## config.mk

```make
export PLATFORM = asap7
export DESIGN_NAME = rs_parity_encoder
export DESIGN_NICKNAME = d
export VERILOG_FILES = /design/src/rtl/rs_parity_encoder.sv
export SDC_FILE = /design/constraint.sdc
export NUM_CORES = 1
export LEC_CHECK = 0
export BUFFER_PORTS_ARGS = -buffer_cell BUFx2_ASAP7_75t_R
export CAP_MARGIN = 5
export CORE_UTILIZATION = 30
export CORNER = BC
export CTS_CLUSTER_DIAMETER = 10
export DETAILED_ROUTE_END_ITERATION = 6
export PLACE_DENSITY_LB_ADDON = 0.3
export REMOVE_ABC_BUFFERS = 1
export SLEW_MARGIN = 20
export SYNTH_ARGS = -nofsm -noshare
export SYNTH_HDL_FRONTEND = slang
export SYNTH_SLANG_ARGS = --single-unit
```

## constraint.sdc

```tcl
# times in ps, capacitances in fF
create_clock -name clk -period 248 [get_ports clk]
set_clock_uncertainty 5 [all_clocks]
set_input_delay 24.8 -clock clk [delete_from_list [all_inputs] [get_ports clk]]
set_output_delay 24.8 -clock clk [all_outputs]
set_load 3 [all_outputs]
```

## src/rtl/rs_parity_encoder.sv

```systemverilog
// rs_parity_encoder: serial systematic RS(12,8) parity encoder over GF(16).
// Field polynomial x^4 + x + 1. Data symbols stream in one per handshake and
// parity accumulates as pp[j] ^= G[i][j] * vp[i].
// Optional build macro RS_ENC_ERRINJ_EN adds inj_en/inj_pos/inj_sym, which
// corrupt one symbol of the codeword as it is captured.

module rs_parity_encoder (
    input  logic        clk,
    input  logic        rst_n,
    input  logic        in_valid,
    output logic        in_ready,
    input  logic [3:0]  in_sym,
    output logic        out_valid,
    input  logic        out_ready,
    output logic [31:0] out_vp,
    output logic [15:0] out_pp
`ifdef RS_ENC_ERRINJ_EN
    ,
    input  logic        inj_en,
    input  logic [3:0]  inj_pos,
    input  logic [3:0]  inj_sym
`endif
);

    localparam int unsigned SYM_W  = 4;
    localparam int unsigned N_DATA = 8;
    localparam int unsigned N_PAR  = 4;
    localparam int unsigned CNT_W  = 3;

    // Generator coefficients G = Hp^-1 * Hv, row = data index, column = parity index.
    localparam logic [SYM_W-1:0] G_TAB [N_DATA][N_PAR] = '{
        '{4'd12, 4'd13, 4'd8,  4'd6 },
        '{4'd7,  4'd9,  4'd15, 4'd5 },
        '{4'd13, 4'd9,  4'd10, 4'd13},
        '{4'd8,  4'd15, 4'd3,  4'd6 },
        '{4'd7,  4'd13, 4'd13, 4'd14},
        '{4'd2,  4'd14, 4'd6,  4'd14},
        '{4'd2,  4'd11, 4'd5,  4'd5 },
        '{4'd13, 4'd12, 4'd8,  4'd7 }
    };

    typedef enum logic {
        COLLECT = 1'b0,
        HOLD    = 1'b1
    } state_e;

    // Multiply by alpha, reducing x^4 to x + 1.
    function automatic logic [SYM_W-1:0] gf_xtime(input logic [SYM_W-1:0] a);
        return {a[2:0], 1'b0} ^ {2'b00, a[3], a[3]};
    endfunction

    // GF(16) multiplier cell: shift-and-add over the four bits of b.
    function automatic logic [SYM_W-1:0] gf_mul(input logic [SYM_W-1:0] a,
                                                 input logic [SYM_W-1:0] b);
        logic [SYM_W-1:0] a1, a2, a3;
        a1 = gf_xtime(a);
        a2 = gf_xtime(a1);
        a3 = gf_xtime(a2);
        return ({SYM_W{b[0]}} & a)  ^ ({SYM_W{b[1]}} & a1) ^
               ({SYM_W{b[2]}} & a2) ^ ({SYM_W{b[3]}} & a3);
    endfunction

    state_e             state_q, state_d;
    logic [CNT_W-1:0]   cnt_q, cnt_d;
    logic [SYM_W-1:0]   acc_q    [N_PAR];
    logic [SYM_W-1:0]   acc_d    [N_PAR];
    logic [SYM_W-1:0]   data_q   [N_DATA];
    logic [SYM_W-1:0]   data_d   [N_DATA];
    logic [SYM_W-1:0]   out_vp_q [N_DATA];
    logic [SYM_W-1:0]   out_vp_d [N_DATA];
    logic [SYM_W-1:0]   out_pp_q [N_PAR];
    logic [SYM_W-1:0]   out_pp_d [N_PAR];
    logic               out_valid_q, out_valid_d;
    logic               in_ready_q, in_ready_d;

    logic [SYM_W-1:0]   acc_upd  [N_PAR];
    logic [SYM_W-1:0]   vp_fin   [N_DATA];
    logic [SYM_W-1:0]   pp_fin   [N_PAR];

    // State and datapath registers.
    always_ff @(posedge clk or negedge rst_n) begin
        if (!rst_n) begin
            state_q     <= COLLECT;
            cnt_q       <= '0;
            acc_q       <= '{default: '0};
            data_q      <= '{default: '0};
            out_vp_q    <= '{default: '0};
            out_pp_q    <= '{default: '0};
            out_valid_q <= 1'b0;
            in_ready_q  <= 1'b1;
        end else begin
            state_q     <= state_d;
            cnt_q       <= cnt_d;
            acc_q       <= acc_d;
            data_q      <= data_d;
            out_vp_q    <= out_vp_d;
            out_pp_q    <= out_pp_d;
            out_valid_q <= out_valid_d;
            in_ready_q  <= in_ready_d;
        end
    end

    // Next-state, accumulation and codeword capture.
    always_comb begin
        state_d     = state_q;
        cnt_d       = cnt_q;
        acc_d       = acc_q;
        data_d      = data_q;
        out_vp_d    = out_vp_q;
        out_pp_d    = out_pp_q;
        out_valid_d = out_valid_q;
        in_ready_d  = in_ready_q;

        for (int unsigned j = 0; j < N_PAR; j++) begin
            acc_upd[j] = acc_q[j] ^ gf_mul(G_TAB[cnt_q][2'(j)], in_sym);
        end

        // Final codeword as seen on the edge that takes the eighth symbol.
        vp_fin    = data_q;
        vp_fin[7] = in_sym;
        pp_fin    = acc_upd;
`ifdef RS_ENC_ERRINJ_EN
        if (inj_en && (inj_pos < 4'd12)) begin
            if (!inj_pos[3]) begin
                vp_fin[inj_pos[2:0]] = vp_fin[inj_pos[2:0]] ^ inj_sym;
            end else begin
                pp_fin[inj_pos[1:0]] = pp_fin[inj_pos[1:0]] ^ inj_sym;
            end
        end
`endif

        case (state_q)
            COLLECT: begin
                if (in_valid && in_ready_q) begin
                    acc_d         = acc_upd;
                    data_d[cnt_q] = in_sym;
                    cnt_d         = cnt_q + 3'd1;
                    if (cnt_q == 3'd7) begin
                        state_d     = HOLD;
                        out_vp_d    = vp_fin;
                        out_pp_d    = pp_fin;
                        out_valid_d = 1'b1;
                        in_ready_d  = 1'b0;
                    end
                end
            end
            HOLD: begin
                if (out_valid_q && out_ready) begin
                    state_d     = COLLECT;
                    cnt_d       = '0;
                    acc_d       = '{default: '0};
                    out_valid_d = 1'b0;
                    in_ready_d  = 1'b1;
                end
            end
            default: begin
                state_d = COLLECT;
            end
        endcase
    end

    assign in_ready  = in_ready_q;
    assign out_valid = out_valid_q;
    assign out_vp    = {out_vp_q[7], out_vp_q[6], out_vp_q[5], out_vp_q[4],
                        out_vp_q[3], out_vp_q[2], out_vp_q[1], out_vp_q[0]};
    assign out_pp    = {out_pp_q[3], out_pp_q[2], out_pp_q[1], out_pp_q[0]};

endmodule

```

Word-level counts from Yosys, hierarchy flattened --
Memories as Yosys holds them, arrays and structs flattened. Index checks and enable logic that the tools add are counted. Widths: inputs -> output; s select.
Storage, ports and cells: register bits after elaboration 102, latch bits 0, memory bits (writable) 0, bits in read-only memories 128, word-level logic and storage cells 112, memories kept 1
Memories:
- (name not given) | words 8, bits a word 16, read ports 1, clocked after memory_dff 0, wr ports 0, RTL line 115 | acc_upd[j] = acc_q[j] ^ gf_mul(G_TAB[cnt_q][2'(j)], in_sym);
Cells by class: add/subtract/negate cells 1, multiply operators 0, div/mod/pow operators 0, order comparisons 2, equality and inequality tests 4, shifts and indexed selects 0, multiplexer cells 23, bitwise gates (word level) 46, reductions and logical operators 7
Operators by type and width (count):
- $and 4x4->4 | 16
- $mux 16 | 4
- $xor 4x4->4 | 16
- $xor 4x2->4 | 12
- $bwmux 32 | 1
- $pmux 16 s2 | 1
- $demux 4 s3 | 1
- $mux 1 | 9
- $mux 3 | 2
- $pmux 1 s2 | 3
- $pmux 3 s2 | 1
- $reduce_and 3->1 | 2
- $ge 4x4->1 const B | 1
- $lt 4x1->1 const B | 1
- $mux 4 | 1
- $ne 2x2->1 const B | 2
- $not 3->4 | 1
- $reduce_and 2->1 | 2
- $add 3x1->3 const B | 1
- $eq 3x3->1 const B | 1
- $logic_and 1x1->1 | 3
- $ne 2x1->1 const B | 1
- $not 1->1 | 1

Depth between registers and ports, before layout --
Gate-level depths: netlist (run 1).
word-level depth 12, mapped depth 8, mapped depth without buffers 6

Worst setup path before layout (run 1) --
Ideal clock, no wire load.
path type reg-to-reg, from reg cnt_q[0], to reg acc_q[7] (netlist bit), library setup time 15.7 ps, data arrival time 197.6 ps, required time 227.3 ps, slack 29.7 ps, cell stages (with the launch flop) 9, buffers on the path 2, period minus slack after synthesis 218.3 ps, cells stage by stage DFFASRHQNx1 -> BUFx3 -> BUFx3 -> AND3x1 -> AOI211x1 -> AO21x1 -> XOR2x2 -> XNOR2x2 -> OAI22x1
On the way: longest elaborated chain between the ends 12, elaborated cells between the ends (all ways) 17, those cells by class mux (4); bitwise (12); memory (1)
Ends and longest elaborated chain:
- start, declared | RTL line 64 | logic [CNT_W-1:0] cnt_q, cnt_d;
- start signal, assigned | RTL line 93 | cnt_q <= cnt_d;
- $not 3->4 (implied by the code) * | RTL line 115
- $mem_v2 8x16 *
- $mux 16 * (2 in a row)
- $xor 4x2->4 | RTL line 49 | return {a[2:0], 1'b0} ^ {2'b00, a[3], a[3]};
- $and 4x4->4 or $xor 4x2->4 (tied branches) | RTL line 59, 49
- $xor 4x4->4, or another cell as far along | RTL line 59 | return ({SYM_W{b[0]}} & a) ^ ({SYM_W{b[1]}} & a1) ^
- $xor 4x4->4 or $and 4x4->4 (tied branches) | RTL line 59, 60
- $xor 4x4->4 * | RTL line 60 | ({SYM_W{b[2]}} & a2) ^ ({SYM_W{b[3]}} & a3);
- $xor 4x4->4 * | RTL line 115
- $mux 16 * | RTL line 134 | if (in_valid && in_ready_q) begin
- $pmux 16 s2 * | RTL line 132 | case (state_q)
- end signal, assigned | RTL line 85 | acc_q <= '{default: '0};
- end signal, assigned | RTL line 94 | acc_q <= acc_d;
- end, declared | RTL line 65 | logic [SYM_W-1:0] acc_q [N_PAR];
Mark *: on every way between the ends. The rest lies on a longest branch, timed or not. The select of a mux whose other input is x is not followed. A chain may end at the register's enable or synchronous reset.

Worst setup path after layout (run 1) --
from reg cnt_q[2], to reg out_pp_q, in the netlist out_pp[7]
On the way: longest elaborated chain between the ends 10, elaborated cells between the ends (all ways) 17, those cells by class eq/ne (1); mux (2); bitwise (12); reduce/logical (1); memory (1)
Ends and longest elaborated chain:
- $not 3->4 (implied by the code) | RTL line 115
- $mem_v2 8x16
- $mux 16 (2 in a row)
- $xor 4x2->4 | RTL line 49
- $and 4x4->4 or $xor 4x2->4 (tied branches) | RTL line 59, 49
- $xor 4x4->4, or another cell as far along | RTL line 59
- $xor 4x4->4 or $and 4x4->4 (tied branches) | RTL line 59, 60
- $xor 4x4->4 | RTL line 60
- $xor 4x4->4 | RTL line 115
- end signal, assigned | RTL line 97 | out_pp_q <= out_pp_d;
- end, declared | RTL line 71 | logic [SYM_W-1:0] out_pp_q [N_PAR];
Parallel ways exist; a longest one is shown, timed or not. The select of a mux whose other input is x is not followed.

==> flow_metrics.tcl, run 1 <==
set metrics [dict create \
    tns_ps 0 \
    wl_m4_um 123 \
    place.port_buffers 57 \
    cp.required_ps 282 \
    path_delay_family "simple AND/OR/NAND/NOR gates" \
    syn_avg_cell_area_um2 0.1392 \
    io_pins 58 \
    die_h_um 19.43 \
    worstHoldEndpoint "out_valid$_DFFE_PN0P_" \
    maxCapViolations 0 \
    synth_top_cell_by_area "DFFASRHQNx1" \
    worst_r2r_path_depth 7 \
    worstPathCellList "BUFx6f -> NAND2x1 -> OR2x2 -> AO21x2 -> AND3x2 -> OA21x2 -> OA31x2" \
    diodes 0 \
    ys_seq_area_share_pct 40.75 \
    leakagePower_uw 0.05510 \
    htreeDepth 3 \
    grt_start_max_net_pins 47 \
    num_rows 64 \
    clk_pin_slew_ps 25 \
    hold_path_class "input pin to register" \
    r2r_start "cnt_q[2]$_DFFE_PN0P_" \
    fin_crit_ps 239.1 \
    worstSetupEndpointType "register" \
    via_per_inst 6.797 \
    tritoncts "done" \
    worstSetupStartpointType "register" \
    setup_viol 0 \
    hp-start "out_ready" \
    cp_num_buf_inv 1 \
    cts_setup_buffers 0 \
    dr.pass1.iters 4 \
    wl_m3_um 987 \
    slowest_stage "DFFASRHQNx1" \
    numCtsBuffers 9 \
    num_vias 6450 \
    power_uw 3754 \
    fin_nets 824 \
    ant_nets 0 \
    die_area_um2 377.6 \
    fmax_ghz 4.182 \
    yosysWarnings 1 \
    synth.area.top_cells "DFFASRHQNx1 41%, NAND2x1 7.7%, OA21x2 7.4%" \
    areaGrowthSynthToFinish_pct 16.27 \
    place.gp.congestion 0.5578 \
    cts.sinks 98 \
    grt_pass1_wl_um 3114 \
    whs_ps 6.330 \
    layout.cells.non_filler 949 \
    slowest_delay_ps 54 \
    hpwl_um 1434 \
    initial_utilization_pct 30.34 \
    final_cell_mix "98 x DFFASRHQNx1, 98 x TIEHIx1, 80 x NAND2x1" \
    synth_area_um2 91.15 \
    synth_top_area_share_pct 40.75 \
    cp-startpoint "cnt_q[2]$_DFFE_PN0P_" \
    fin_crit_sh_pct 96.41 \
    critPathMaxFanout 33 \
    p_per_area_nw_per_um2 35420 \
    cts_buffer_depth 2 \
    wl_m2_um 862 \
    tightest_slew_ps 83.23 \
    drt_iter0_drc 190 \
    numPlacedInstances 925 \
    wire_per_inst_um 2.124 \
    clkLatencyLatePin_ps 52 \
    grt_usage_pct 6.468 \
    drv_slew 0 \
    timing.rr.end "out_pp[7]$_DFFE_PN0P_" \
    n_fill_cell 1500 \
    cts_root_buf "BUFx4" \
    r2r_slack_ps 9 \
    status "completed" \
    wirelength_um 2016 \
    synthCells 655 \
    drc 0 \
    hold_path_depth 5 \
    rsz0062_at_grt "no" \
    final_util_pct 35.27 \
    gr-total-overflow 0 \
    hold_viol_final 0 \
    critical_path_class "register to register" \
    coreArea_um2 300.5 \
    peakVddDrop_mv 7.164 \
    die-width_um 19.43 \
    synth_seq_cells 98 \
    grt_pass1_vias 5764 \
    slew_headroom_pct 73.99 \
    ys_types 45 \
    cp.arrival_ps 274 \
    final_layout_size_suffix_gt1_share_pct 34.47 \
]
per-stage QoR:
stage | instance area, um^2 | worst slack, ps
floorplan | 90.59 | -231.8
detailed placement | 103.1 | 7.745
finish | 106.0 | 8.899
CTS | 105.9 | 3.996
global route | 106.0 | 3.696
global placement | 103.1 | 11.78
layout make-up:
type / instances / area [um^2] / share of cell area, %
timing repair buffer: 108 / 9.375 / 8.846
sequential: 98 / 37.15 / 35.05
clock inverter: 5 / 0.9477 / 0.8942
tie: 98 / 4.287 / 4.045
inverter: 69 / 3.062 / 2.889
tap: 128 / 3.732 / 3.522
clock buffer: 11 / 1.225 / 1.156
multi-input combinational: 432 / 46.20 / 43.60
worst reg2reg max path, stage delays in order, from the launching register on:
cell,delay [ps]
DFFASRHQNx1,54
BUFx6f,29
NAND2x1,19
OR2x2,28
AO21x2,26
AND3x2,29
OA21x2,20
OA31x2,18
synthesized netlist by cell type, drive strengths merged:
cell / instances
AND2: 29
AND3: 22
AND4: 10
AND5: 1
AO21: 43
AO211: 1
AO22: 4
AO221: 7
AO31: 3
AO32: 2
AO33: 1
AOI21: 16
AOI211: 10
AOI22: 3
AOI221: 2
BUF: 55
DFFASRHQN: 98
INV: 69
MAJ: 2
NAND2: 80
NAND3: 1
NOR2: 28
NOR3: 4
OA21: 66
OA211: 12
OA22: 1
OA222: 2
OA31: 2
OAI21: 11
OAI22: 7
OR2: 7
OR3: 26
OR4: 1
OR5: 1
TIEHI: 1
XNOR2: 21
XOR2: 6
report_power, final:
group	internal [uW]	total, uW	switching (uW)
Combinational	1110	2240	1130
Sequential	965	1150	184
Clock	137	366	228
cells by family after synthesis:
family	Yosys count	share of synthesized area (%)
other cells	1	0.04798
xor+xnor	27	4.750
compound gates	193	24.65
simple gates	210	20.87
fa+ha+maj	2	0.2879
flops	98	40.75
buf+inv	124	8.637
metal layers:
layer,vias up,GRT usage [%],part of all wire (%)
M7,-,0.01478,0
M6,0,0.08304,0.050
M4,51,1.650,6.1
M2,3712,15.60,43
M3,268,12.75,49
M1,2417,-,-
M5,2,1.434,2.1
repair_timing:
item	in CTS	in global routing
resized for setup	0	1
endpoints found under the hold margin	24	0
hold buffers	8	0
endpoints found under the setup margin	0	21
how the worst max path moves through the flow:
stage	slack (ps)	cells after the start	endpoint
after floorplan	-232	5	out_pp[2]$_DFFE_PN0P_
after global placement	12	6	out_vp[12]$_DFFE_PN0P_
after detailed placement	8	6	out_vp[12]$_DFFE_PN0P_
after CTS	4	6	out_vp[25]$_DFFE_PN0P_
after global routing	4	7	acc_q[11]$_DFFE_PN0P_
final	9	7	out_pp[7]$_DFFE_PN0P_
registers in the layout (all words and copies together), names as in the netlist:
register	flops
out_vp	32
acc_q	16
cnt_q	3
in_ready	1
out_pp	16
state_q	1
out_valid	1
data_q	28
Note: power is estimated with default switching activity, not from simulation.
==> run 2: changes to the inputs <==
ABC_AREA = 1   (was unset)
==> flow_metrics.tcl, run 2 <==
set metrics [dict create \
    synth-compound-area-share_pct 15.18 \
    grt_pass1_vias 4538 \
    worstHoldEndpoint "data_q[24]$_DFFE_PN0P_" \
    drv_slew 0 \
    p_int_uw 591.2 \
    cpMostUsedCell "XOR2x2" \
    diodes 0 \
    fin_area_um2 92.19 \
    synthCells 531 \
    async_reset_ff_share_pct 100.0 \
    preCtsSetupSlack_ps 7.253 \
    path_delay_family "XOR/XNOR gates" \
    cts_root_buf "BUFx4" \
    wirelength_um 1479 \
    p_sw_uw 272.6 \
    hold_path_class "input pin to register" \
    pwr-share-seq_pct 46.0 \
    n_fill_cell 1278 \
    tritoncts "done" \
    initial_utilization_pct 30.46 \
    timing.rr.end "acc_q[4]$_DFFE_PN0P_" \
    largest_reg_flops 32 \
    r2r_slack_ps 6 \
    grt_start_max_net_pins 62 \
    num_vias 4851 \
    critical_path_class "register to register" \
    yosys.area_share.xor_xnor_pct 12.42 \
    synth.area.top_cells "DFFASRHQNx1 48%, XOR2x2 10%, NOR2x1 10%" \
    die_h_um 18.11 \
    via_per_inst 5.930 \
    io_pins 58 \
    clockPowerShare_pct 42.0 \
    cp_num_buf_inv 1 \
    place.port_buffers 57 \
    fin_nets 703 \
    grt_usage_pct 5.710 \
    yosysWarnings 1 \
    areaGrowthSynthToFinish_pct 18.48 \
    maxCapViolations 0 \
    status "completed" \
    p_sw_share_pct 31.56 \
    power_frac_comb_pct 12.0 \
    worst_slack_ps 6.067 \
    ant_nets 0 \
    grt_pass1_wl_um 2368 \
    multi_input_comb_area_um2 34.69 \
    rsz0062_at_grt "no" \
    p_per_area_nw_per_um2 9371 \
    tightest_slew_ps 117.5 \
    coreArea_um2 255.5 \
    num_rows 59 \
    cts_resized 0 \
    power_uw 863.9 \
    yosys_most_used_dff "DFFASRHQNx1" \
    die-width_um 18.11 \
    tns_ps 0 \
    hold_path_depth 3 \
    fin_crit_sh_pct 97.55 \
    htreeDepth 3 \
    slew_headroom_pct 63.28 \
    yosysMostFrequentCell "DFFASRHQNx1" \
    syn_avg_cell_area_um2 0.1465 \
    hpwl_um 1033 \
    synth_top_cell_by_area "DFFASRHQNx1" \
    place.gp.congestion 0.5453 \
    cp-startpoint "cnt_q[2]$_DFFE_PN0P_" \
    final_cell_mix "98 x DFFASRHQNx1, 98 x TIEHIx1, 89 x NOR2x1" \
    drt_iter0_drc 102 \
    synth_seq_cells 98 \
    setup_viol 0 \
    wire_per_inst_um 1.808 \
    seqCellArea_um2 37.15 \
    worstPathCellList "NOR2x1 -> INVx2 -> NAND2x1 -> AO21x1 -> XOR2x2 -> XOR2x2 -> XOR2x2 -> OAI21x1" \
    peakVddDrop_mv 4.202 \
    worst_r2r_path_depth 8 \
    cts_buffer_depth 2 \
    synth_area_um2 77.81 \
    r2r_start "cnt_q[2]$_DFFE_PN0P_" \
    cp.arrival_ps 273 \
    gr-total-overflow 0 \
    synthTopCellsByCount "98 x DFFASRHQNx1, 89 x NOR2x1, 79 x AO21x1" \
    yosys.area_share.adder_pct 0 \
    cp.required_ps 279 \
    die_area_um2 327.8 \
    drc 0 \
    synth-simple-area-share_pct 16.98 \
    hold_viol_final 0 \
    clkLatencyLatePin_ps 50 \
    ys_seq_area_share_pct 47.74 \
    place_area_um2 89.45 \
    hp-start "in_sym[0]" \
    clk_pin_slew_ps 23 \
    slowest_delay_ps 64 \
    leakagePower_uw 0.05279 \
    final_util_pct 36.08 \
    worstSetupEndpointType "register" \
    numCtsBuffers 9 \
    fmax_ghz 4.133 \
    slowest_stage "DFFASRHQNx1" \
    worstSetupStartpointType "register" \
    ys_types 27 \
    synth_comb_area_leader "simple AND/OR/NAND/NOR gates" \
    critPathMaxFanout 7 \
    synth_top_area_share_pct 47.74 \
    final_layout_size_suffix_gt1_share_pct 25.43 \
    dr.pass1.iters 3 \
    fin_crit_ps 241.9 \
    cts.sinks 98 \
]
[run 2: final cells by class]
type | count | share of cell area, %
Tie cell | 98 | 4.650
Timing Repair Buffer | 87 | 7.908
Inverter | 74 | 3.622
Tap cell | 118 | 3.732
Multi-Input combinational cell | 327 | 37.62
Clock inverter | 4 | 0.6484
Sequential cell | 98 | 40.30
Clock buffer | 12 | 1.518
[run 2: repair_timing]
action / in CTS / in global routing
hold endpoints to repair: 25 / 1
hold buffers: 8 / 1
setup buffers: 0 / 1
endpoints found under the setup margin: 0 / 7
[run 2: per-stage QoR]
| step | std cells | hold WS (ps) |
|---|---|---|
| 2_1_floorplan | 597 | -5.992 |
| 3_3_place_gp | 792 | 33.36 |
| 3_5_place_dp | 792 | 33.38 |
| 4_1_cts | 816 | 0.1919 |
| 5_1_grt | 818 | 9.468 |
| 6_report | 818 | 11.29 |
[run 2: worst max-delay path by stage]
stage                                         to  slack [ps]  cells past startpoint
after floorplan            out_vp[0]$_DFFE_PN0P_         -57                      6
after global placement    out_pp[13]$_DFFE_PN0P_          10                      9
after detailed placement  out_pp[13]$_DFFE_PN0P_           7                      9
after CTS                 out_pp[13]$_DFFE_PN0P_           4                      9
after global routing      out_pp[13]$_DFFE_PN0P_         0.8                      9
final                       acc_q[4]$_DFFE_PN0P_           6                      8
[run 2: cells by family after synthesis]
logic type | count (synthesis)
simple gates | 148
compound gates | 119
buf+inv | 105
flops | 98
xor+xnor | 60
other cells | 1
[run 2: routing by layer]
layer | global-route usage (%) | vias to the layer above | routed length [um]
M3 | 11.35 | 176 | 712
M1 | - | 1870 | -
M7 | 0 | - | 0
M4 | 1.746 | 35 | 95
M6 | 0 | 0 | 0
M2 | 13.57 | 2770 | 642
M5 | 1.283 | 0 | 29
[run 2: worst register-to-register path: stages (launching register included)]
cell	delay (ps)
DFFASRHQNx1	64
NOR2x1	34
INVx2	18
NAND2x1	11
AO21x1	18
XOR2x2	24
XOR2x2	24
XOR2x2	21
OAI21x1	9
[run 2: power by group through the flow]
stage | registers, uW | clock network (uW) | logic, uW
2_1_floorplan | 411 | 0 | 68.9
3_3_place_gp | 411 | 0 | 101
3_5_place_dp | 411 | 0 | 101
4_1_cts | 397 | 372 | 104
5_1_grt | 398 | 385 | 110
6_report | 398 | 362 | 104
==> run 3: changes to the inputs <==
CORE_UTILIZATION = 55   (was 30)
SLEW_MARGIN = unset   (was 20)
==> flow_metrics.tcl, run 3 (synthesis gave the netlist of run 2 again) <==
set metrics [dict create \
    dr.pass1.iters 4 \
    grt_pass1_vias 4675 \
    setup_viol 0 \
    fin_crit_ps 243.0 \
    place.port_buffers 57 \
    tightest_slew_ps 82.30 \
    initial_utilization_pct 56.67 \
    cts_root_buf "BUFx4" \
    rsz0062_at_grt "yes" \
    n_fill_cell 725 \
    coreArea_um2 137.3 \
    via_per_inst 6.148 \
    drt_iter0_drc 69 \
    peakVddDrop_mv 4.126 \
    grt_start_max_net_pins 45 \
    critPathMaxFanout 9 \
    status "completed" \
    cp.required_ps 280 \
    preCtsSetupSlack_ps 8.358 \
    fin_crit_sh_pct 98.00 \
    fin_area_um2 90.69 \
    r2r_slack_ps 5 \
    clk_pin_slew_ps 22 \
    wire_per_inst_um 1.682 \
    worst_r2r_path_depth 9 \
    final_layout_size_suffix_gt1_share_pct 25.00 \
    numCtsBuffers 9 \
    clkLatencyLatePin_ps 50 \
    place_area_um2 88.11 \
    ant_nets 0 \
    grt_usage_pct 8.765 \
    layout.cells.non_filler 782 \
    critical_path_class "register to register" \
    worst_slack_ps 4.966 \
    numPlacedInstances 758 \
    worstSetupEndpointType "register" \
    leakagePower_uw 0.05247 \
    gr-total-overflow 0 \
    cts.sinks 98 \
    hold_path_class "input pin to async pin" \
    cts_buffer_depth 2 \
    htreeDepth 3 \
    diodes 0 \
    wl_m4_um 99 \
    power_uw 885.7 \
    wl_m2_um 485 \
    cp.arrival_ps 275 \
    slew_headroom_pct 74.28 \
    drc 0 \
    tritoncts "done" \
    worstSetupStartpointType "register" \
    largest_reg_flops 32 \
    drv_slew 0 \
    num_vias 4808 \
    wl_m3_um 685 \
    final_cell_mix "98 x DFFASRHQNx1, 98 x TIEHIx1, 89 x NOR2x1" \
    hpwl_um 974.6 \
    fin_nets 699 \
    grt_pass1_wl_um 2188 \
    place.gp.congestion 0.5802 \
    p_per_area_nw_per_um2 9766 \
    maxCapViolations 0 \
    areaGrowthSynthToFinish_pct 16.55 \
    fmax_ghz 4.115 \
    die-width_um 13.89 \
    hold_viol_final 0 \
    die_h_um 13.89 \
    wirelength_um 1315 \
    num_rows 43 \
    die_area_um2 193.0 \
    io_pins 58 \
]
==> run 3: power by group <==
group	switching [uW]	total [uW]	internal, uW
clock	208	387	179
sequential	0	398	398
combinational	59.4	101	41.2
total	268	886	618
==> run 3: path summary, 6_finish.rpt <==
kind | startpoint | end
min | rst_n | out_vp[15]$_DFFE_PN0P_
max in group asynchronous | rst_n | in_ready$_DFFE_PN1P_
max | cnt_q[0]$_DFFE_PN0P_ | out_pp[13]$_DFFE_PN0P_
min reg2reg | out_valid$_DFFE_PN0P_ | out_valid$_DFFE_PN0P_
min in group clk | in_sym[0] | data_q[28]$_DFFE_PN0P_
max reg2reg | cnt_q[0]$_DFFE_PN0P_ | out_pp[13]$_DFFE_PN0P_
==> run 3: routing by layer <==
layer  part of all wire, %  GRT usage, %  vias up
M7                       0             0        -
M5                     3.3         3.168        0
M4                     7.5         2.072       46
M1                       -             -     1861
M3                      52         18.67      227
M6                       0             0        0
M2                      37         19.00     2674
==> run 3: area by class of cell <==
class	instances	area (um^2)	share of cell area, %
Multi-Input combinational cell	327	34.69	38.25
Tie cell	98	4.287	4.727
Clock buffer	12	1.618	1.785
Tap cell	86	2.508	2.765
Inverter	74	3.339	3.682
Sequential cell	98	37.15	40.96
Clock inverter	4	0.3499	0.3859
Timing Repair Buffer	83	6.751	7.444
==> run 3: worst max-delay path, cell delays in order, from the launching register on <==
cell	delay (ps)
DFFASRHQNx1	52
BUFx3	25
XOR2x1	26
NAND2x1	22
NAND2x1	10
NAND2x1	14
XOR2x2	27
XOR2x2	22
NAND2x1	8
OA21x2	17
==> run 3: what timing repair did <==
item	in CTS	in global routing
endpoints found under the hold margin	17	0
endpoints found under the setup margin	0	4
gates resized for setup	0	0
setup buffers	0	2
hold buffers	6	0
==> run 3: through the flow <==
step	setup TNS, ps	util [%]	hold slack, ps
2_1_floorplan	-2100	-	-5.992
3_3_place_gp	0	64.17	26.55
3_5_place_dp	0	64.17	26.51
4_1_cts	0	65.92	6.780
5_1_grt	-0.6312	66.05	6.767
6_report	0	66.05	6.388
